### config.mk
export PLATFORM = asap7
export DESIGN_NAME = salsa_round_flat
export DESIGN_NICKNAME = d
export VERILOG_FILES = /design/src/rtl/salsa_pkg.sv /design/src/rtl/salsa_round_if.sv /design/src/rtl/salsa_quarterround.sv /design/src/rtl/salsa_round.sv /design/src/flat_wrapper.sv
export SDC_FILE = /design/constraint.sdc
export NUM_CORES = 2
export LEC_CHECK = 0
export BUFFER_PORTS_ARGS = -buffer_cell BUFx3_ASAP7_75t_R
export CORE_MARGIN = 0.5
export CORE_UTILIZATION = 65
export CORNER = WC
export DETAILED_ROUTE_END_ITERATION = 10
export PLACE_DENSITY_LB_ADDON = 0.3
export SLEW_MARGIN = 20
export SYNTH_ARGS = -nofsm -noshare
export SYNTH_HDL_FRONTEND = slang
export SYNTH_SLANG_ARGS = --single-unit
### constraint.sdc
# times in ps, capacitances in fF
create_clock -name vclk -period 15170
set_input_delay 4551 -clock vclk [all_inputs]
set_output_delay 4551 -clock vclk [all_outputs]
set_load 2 [all_outputs]
### src/rtl/salsa_pkg.sv
// Shared Salsa20 types, rotation constants and quarterround word-index tables.
package salsa_pkg;

  localparam int unsigned WORD_W    = 32;
  localparam int unsigned NUM_WORDS = 16;
  localparam int unsigned NUM_QR    = 4;
  localparam int unsigned QR_ARGS   = 4;

  typedef logic [WORD_W-1:0] word_t;
  // Packed so word i sits at bits [32*i+31 : 32*i].
  typedef word_t [NUM_WORDS-1:0] state_t;
  typedef logic [3:0] idx_t;

  localparam int unsigned ROT_1 = 7;
  localparam int unsigned ROT_2 = 9;
  localparam int unsigned ROT_3 = 13;
  localparam int unsigned ROT_4 = 18;

  // Column (odd) round groups, each in QR argument order (a, b, c, d).
  localparam idx_t COL_IDX [NUM_QR][QR_ARGS] = '{
    '{4'd0,  4'd4,  4'd8,  4'd12},
    '{4'd5,  4'd9,  4'd13, 4'd1 },
    '{4'd10, 4'd14, 4'd2,  4'd6 },
    '{4'd15, 4'd3,  4'd7,  4'd11}
  };

  // Row (even) round groups, each in QR argument order (a, b, c, d).
  localparam idx_t ROW_IDX [NUM_QR][QR_ARGS] = '{
    '{4'd0,  4'd1,  4'd2,  4'd3 },
    '{4'd5,  4'd6,  4'd7,  4'd4 },
    '{4'd10, 4'd11, 4'd8,  4'd9 },
    '{4'd15, 4'd12, 4'd13, 4'd14}
  };

  // Left rotate of a 32-bit word by a constant amount (1..31).
  function automatic word_t rotl(input word_t x, input int unsigned n);
    return (x << n) | (x >> (WORD_W - n));
  endfunction

endpackage

### src/rtl/salsa_round_if.sv
// Round request/result bundle between the hash core and salsa_round.
interface salsa_round_if;
  import salsa_pkg::*;

  logic   in_valid;
  logic   even;
  state_t data_in;
  logic   out_valid;
  state_t data_out;

  modport master (output in_valid, even, data_in, input out_valid, data_out);
  modport slave  (input in_valid, even, data_in, output out_valid, data_out);
endinterface

### src/rtl/salsa_quarterround.sv
// Combinational Salsa20 quarterround; each step feeds the next in the fixed b, c, d, a order.
module salsa_quarterround
  import salsa_pkg::*;
(
  input  word_t a,
  input  word_t b,
  input  word_t c,
  input  word_t d,
  output word_t a_out,
  output word_t b_out,
  output word_t c_out,
  output word_t d_out
);

  word_t b1;
  word_t c1;
  word_t d1;
  word_t a1;

  assign b1 = b ^ rotl(a + d,   ROT_1);
  assign c1 = c ^ rotl(b1 + a,  ROT_2);
  assign d1 = d ^ rotl(c1 + b1, ROT_3);
  assign a1 = a ^ rotl(d1 + c1, ROT_4);

  assign a_out = a1;
  assign b_out = b1;
  assign c_out = c1;
  assign d_out = d1;

endmodule

### src/rtl/salsa_round.sv
// One Salsa20 column (even=0) or row (even=1) round over a 512-bit state.
// Build option: SALSA_ROUND_OUTREG_EN adds a 1-cycle output register stage;
// without it the block is purely combinational and clk/reset are unused.
module salsa_round
  import salsa_pkg::*;
(
  input logic         clk,
  input logic         reset,
  salsa_round_if.slave bus
);

  state_t st_in;
  state_t rnd;
  idx_t   sel_idx [NUM_QR][QR_ARGS];
  word_t  qin     [NUM_QR][QR_ARGS];
  word_t  qout    [NUM_QR][QR_ARGS];

  assign st_in = bus.data_in;

  // Pick the word group of each quarterround from the column or row table.
  always_comb begin
    for (int q = 0; q < NUM_QR; q++) begin
      for (int k = 0; k < QR_ARGS; k++) begin
        sel_idx[q][k] = bus.even ? ROW_IDX[q][k] : COL_IDX[q][k];
        qin[q][k]     = st_in[sel_idx[q][k]];
      end
    end
  end

  for (genvar g = 0; g < NUM_QR; g++) begin : g_qr
    salsa_quarterround u_qr (
      .a     (qin[g][0]),
      .b     (qin[g][1]),
      .c     (qin[g][2]),
      .d     (qin[g][3]),
      .a_out (qout[g][0]),
      .b_out (qout[g][1]),
      .c_out (qout[g][2]),
      .d_out (qout[g][3])
    );
  end

  // Scatter results back; each word is written by exactly one quarterround.
  always_comb begin
    rnd = '0;
    for (int q = 0; q < NUM_QR; q++) begin
      for (int k = 0; k < QR_ARGS; k++) begin
        rnd[sel_idx[q][k]] = qout[q][k];
      end
    end
  end

`ifdef SALSA_ROUND_OUTREG_EN
  // Output stage: reset wins, result captured only for valid input, held otherwise.
  always_ff @(posedge clk) begin
    if (reset) begin
      bus.out_valid <= 1'b0;
      bus.data_out  <= '0;
    end else begin
      bus.out_valid <= bus.in_valid;
      if (bus.in_valid) begin
        bus.data_out <= rnd;
      end
    end
  end
`else
  // Combinational build: the enclosing core registers the result.
  logic unused_clk_reset;
  assign unused_clk_reset = clk ^ reset;
  assign bus.out_valid    = bus.in_valid;
  assign bus.data_out     = rnd;
`endif

endmodule

### src/flat_wrapper.sv
// flat-port wrapper written by rule: the top's interface ports become plain ports
module salsa_round_flat import salsa_pkg::*;
  (clk, reset, bus_in_valid, bus_even, bus_data_in, bus_out_valid, bus_data_out);
  salsa_round_if bus_i ();
  input logic clk;
  input logic reset;
  input wire logic [$bits(bus_i.in_valid)-1:0] bus_in_valid;
  input wire logic [$bits(bus_i.even)-1:0] bus_even;
  input wire logic [$bits(bus_i.data_in)-1:0] bus_data_in;
  output wire logic [$bits(bus_i.out_valid)-1:0] bus_out_valid;
  output wire logic [$bits(bus_i.data_out)-1:0] bus_data_out;
  assign bus_i.in_valid = bus_in_valid;
  assign bus_i.even = bus_even;
  assign bus_i.data_in = bus_data_in;
  assign bus_out_valid = bus_i.out_valid;
  assign bus_data_out = bus_i.data_out;
  salsa_round u_core (.clk(clk), .reset(reset), .bus(bus_i));
endmodule
# Word level (Yosys, flattened, before mapping)
# Index checks and enable logic that the tools add are counted.
dict set report word_totals {
  regBits 0
  output_inout_bits 513
}
dict set report op_classes {
  addsub 16
  order_cmp 24
  mux 72
  bitwise 32
  n_reduce_logical 12
}
# op n
set op_table {}
lappend op_table {{$bwmux 512} 12}
lappend op_table {{$bmux 32 s4} 12}
lappend op_table {{$demux 32 s4} 12}
lappend op_table {{$mux 32} 24}
lappend op_table {{$add 32x32->32} 16}
lappend op_table {{$xor 32x32->32} 16}
lappend op_table {{$or 32x13->32} 4}
lappend op_table {{$or 32x18->32} 4}
lappend op_table {{$or 32x7->32} 4}
lappend op_table {{$or 32x9->32} 4}
lappend op_table {{$lt 4x5->1 const B} 12}
lappend op_table {{$ge 4x1->1 const B} 12}
lappend op_table {{$mux 4} 8}
lappend op_table {{$logic_and 1x1->1} 12}
lappend op_table {{$mux 3} 4}

# Depth between registers and ports, before layout
dict set report logic_depth {
  ltp_word 27
  depth_mapped 49
}

# Modules after synthesis
# A second synthesis with hierarchy kept.
dict set report unflattened {
  hier_cells 9369
  hier_area_um2 1035.647
}
# mod instances cells_per_inst area_each_um2 seq_area_each_um2
set by_module_without_submodules {}
lappend by_module_without_submodules {{salsa_quarterround at u_core.g_qr[2].u_qr ...} 2 1872 216.469 0.000}
lappend by_module_without_submodules {{salsa_quarterround at u_core.g_qr[0].u_qr} 1 2041 235.219 0.000}
lappend by_module_without_submodules {{salsa_quarterround at u_core.g_qr[1].u_qr} 1 1876 216.863 0.000}
lappend by_module_without_submodules {salsa_round 1 1708 150.626 0.000}

# Least setup slack after synthesis
# No wires, ideal clock.
dict set report synth_timing {
  path_type {in2out}
  startpoint {input port bus_even}
  endpoint {output port bus_data_out[174]}
  arrival_time_ps 6534.6
  required_ps 10619.0
  path_slack_ps 4084.4
  path_stages 48
  n_path_buf 4
  cell_sequence {BUFx12f > BUFx12f > AND2x2 > AO21x2 > AND2x2 > FAx1 > INVx1 > MAJx2 > MAJx2 > AND3x1 > BUFx6f > OA31x2 > NOR3x1 > XNOR2x2 > INVx1 > FAx1 > OR4x1 > OA211x2 > [... 12 more ...] > AOI22x1 > OR3x1 > AO32x1 > BUFx3 > AO21x1 > AOI21x1 > XOR2x2 > OR2x2 > FAx1 > INVx1 > MAJx2 > OA31x2 > AO21x1 > AO21x1 > OAI21x1 > AO31x2 > AO221x1 > XNOR2x2}
}
dict set report synth_between {
  elab_chain_cells 24
  word_cells_on_any_way 111
  cone_classes {add/sub: 10; order compare: 18; mux: 54; bitwise: 20; reduce/logical: 9}
}
# item line_no
set synth_rtl {}
lappend synth_rtl {{start: declaration} flat_wrapper.sv:8} ;# input wire logic [$bits(bus_i.even)-1:0] bus_even;
lappend synth_rtl {{$mux 3} salsa_round.sv:24} ;# sel_idx[q][k] = bus.even ? ROW_IDX[q][k] : COL_IDX[q][k];
lappend synth_rtl {{$bmux 32 s4} salsa_round.sv:25} ;# qin[q][k] = st_in[sel_idx[q][k]];
lappend synth_rtl {{$mux 32 (implied by the code)} salsa_round.sv:25}
lappend synth_rtl {{$add 32x32->32} salsa_quarterround.sv:20} ;# assign b1 = b ^ rotl(a + d, ROT_1);
lappend synth_rtl {{$or 32x7->32} salsa_pkg.sv:37} ;# return (x << n) | (x >> (WORD_W - n));
lappend synth_rtl {{$xor 32x32->32} salsa_quarterround.sv:20}
lappend synth_rtl {{$add 32x32->32} salsa_quarterround.sv:21} ;# assign c1 = c ^ rotl(b1 + a, ROT_2);
lappend synth_rtl {{$or 32x9->32} salsa_pkg.sv:37}
lappend synth_rtl {{$xor 32x32->32} salsa_quarterround.sv:21}
lappend synth_rtl {{$add 32x32->32} salsa_quarterround.sv:22} ;# assign d1 = d ^ rotl(c1 + b1, ROT_3);
lappend synth_rtl {{$or 32x13->32} salsa_pkg.sv:37}
lappend synth_rtl {{$xor 32x32->32} salsa_quarterround.sv:22}
lappend synth_rtl {{$add 32x32->32} salsa_quarterround.sv:23} ;# assign a1 = a ^ rotl(d1 + c1, ROT_4);
lappend synth_rtl {{$or 32x18->32} salsa_pkg.sv:37}
lappend synth_rtl {{$xor 32x32->32} salsa_quarterround.sv:23}
lappend synth_rtl {{$bwmux 512 (8 in a row)} salsa_round.sv:48} ;# rnd[sel_idx[q][k]] = qout[q][k];
lappend synth_rtl {{$bwmux 512 *} salsa_round.sv:48}
lappend synth_rtl {{end: declaration} flat_wrapper.sv:11} ;# output wire logic [$bits(bus_i.data_out)-1:0] bus_data_out;
# Every way passes the cells marked *; elsewhere a longest branch is shown, timed or not. The select of a mux whose other input is x is not followed.

# Worst setup path after layout
dict set report layout_timing {
  startpoint {input port bus_even}
  endpoint {output port bus_data_out[172]}
}
# The elaborated chain is that of the path after synthesis.

==> impl_metrics.tcl <==
set metrics [dict create \
    status "finished, violations left" \
    cpPeakStageDelay_ps 130 \
    seq_cell_count 0 \
    dieHeight_um 39.7 \
    vias 101000 \
    hp-class "input pin to output port" \
    drt-initial-drc-count 3239 \
    m2_length_mm 10.1 \
    highest_layer "M7" \
    slowest_stage "BUFx3" \
    syn_inst 8732 \
    synth_most_common_cell "AND2x2" \
    required_ps 10619 \
    regArea_um2 0 \
    die_area_um2 1580 \
    grt_pass1_vias 83500 \
    failed_checks "max-slew violations" \
    ys.warnings.count 1 \
    synth_top_area_cell "XNOR2x2" \
    yosys-top-cells-count "AND2x2, AO21x1, XNOR2x2, NAND2x1, AND3x1" \
    setup_viol 0 \
    hpwl_mm 39.5 \
    route.m4.wl_mm 10.7 \
    drive_gt1_frac 0.552 \
    period_share 0.789 \
    synth_seq_area_share 0 \
    critPathCaptureType "output port" \
    grt_first_pass_wirelength_mm 58.4 \
    ys_types 53 \
    cts_setup_buffers 0 \
    start_util 0.652 \
    std_cell_rows 143 \
    crit_family "compound AO/OA/AOI/OAI gates" \
    syn_area_um2 974 \
    io_buffers 1025 \
    yosys-top-cells-area "XNOR2x2, AND2x2, AO21x1" \
    critPathLaunchType "input pin" \
    synth_top_area_frac 0.175 \
    fmax_mhz 83.6 \
    hold_violations 0 \
    ctsHoldBuffers 0 \
    grt_max_degree 114 \
    crit_fanout 84 \
    diodes 0 \
    core-area_um2 1490 \
    nClkBuffers 0 \
    tightest_slew_ps 327 \
    pin_count 1029 \
    final_nets 9944 \
    cp.buffers_inverters 7 \
    relSlewSlack -0.0228 \
    worstSetupPathType "input pin to output port" \
    gr-total-overflow 0 \
    slew_viol_final 4 \
    cts_resized 0 \
    wirelength_mm 45.1 \
    drc_errors 0 \
    syn_nets 9262 \
    rsz0062_at_grt "no" \
    wl_m3_mm 17.5 \
    dr.pass1.iters 7 \
    ant_nets 0 \
    synth_area_per_cell_um2 0.112 \
    vias_per_cell 10.3 \
    die_w_um 39.7 \
    critPathArrivalTime_ps 7417 \
    period_needed_ps 11968 \
    area_growth_pct 7.38 \
    routabilityCongestion 0.806 \
    wl_per_cell_um 4.61 \
    tns_ps 0 \
    grt_usage 0.323 \
    crit_path_frequent_cell "AO21x1" \
    maxCapViolCount 0 \
]
-- cell type report --
cell class	instances	area, um2
timing repair buffer	1075	94.3
inverter	306	13.6
multi-input combinational	8031	927
fill	8547	447
tap	358	10.4
-- layer usage --
layer,vias to the layer above,global-route usage
M7,-,0.0185
M6,71,0.0475
M5,431,0.227
M4,3257,0.271
M3,13500,0.542
M2,50900,0.543
M1,32800,-
-- layout by cell type, fill, tap and decap left out, types with 88 or more instances in the layout --
cell type     n
AND2x2     1225
OA21x2      319
AO21x1     1163
AND3x1      417
MAJx2       392
BUFx3      1037
AOI211x1     88
OA211x2     203
OR4x1       185
AND4x1      281
XNOR2x2    1064
NAND2x1     425
OR2x2       242
OAI21x1     160
INVx1       305
AOI21x1     154
XOR2x2      389
NOR2x1      267
AO221x1     116
OR3x1       232
-- stage by stage --
stage	cell area, um2	std cells	util	hold slack (ps)	setup WS [ps]
after floorplan	974	8732	-	9127	4084
after global placement	1050	9766	0.700	9102	3380
after detailed placement	1050	9768	0.700	9102	3341
after CTS	1050	9768	0.700	9102	3333
after global routing	1050	9770	0.700	9102	3225
final	1050	9770	0.700	9102	3202
-- cells by family (layout without fill, tap and decap cells) --
group / Yosys count / in the layout / share of synthesized area
compound gates: 2618 / 2618 / 0.314
xor+xnor: 1488 / 1488 / 0.246
fa+ha+maj: 406 / 406 / 0.0558
buf+inv: 701 / 1381 / 0.0477
simple gates: 3519 / 3519 / 0.337
-- worst paths after layout --
check / from / end / depth (start not counted)
worst max-delay path: bus_even / bus_data_out[172] / 45
worst min-delay path: bus_in_valid / bus_out_valid / 0
Power is left out: the tool's default activity adds up to more than one toggle a clock period on the data nets, which glitch-free logic cannot reach.
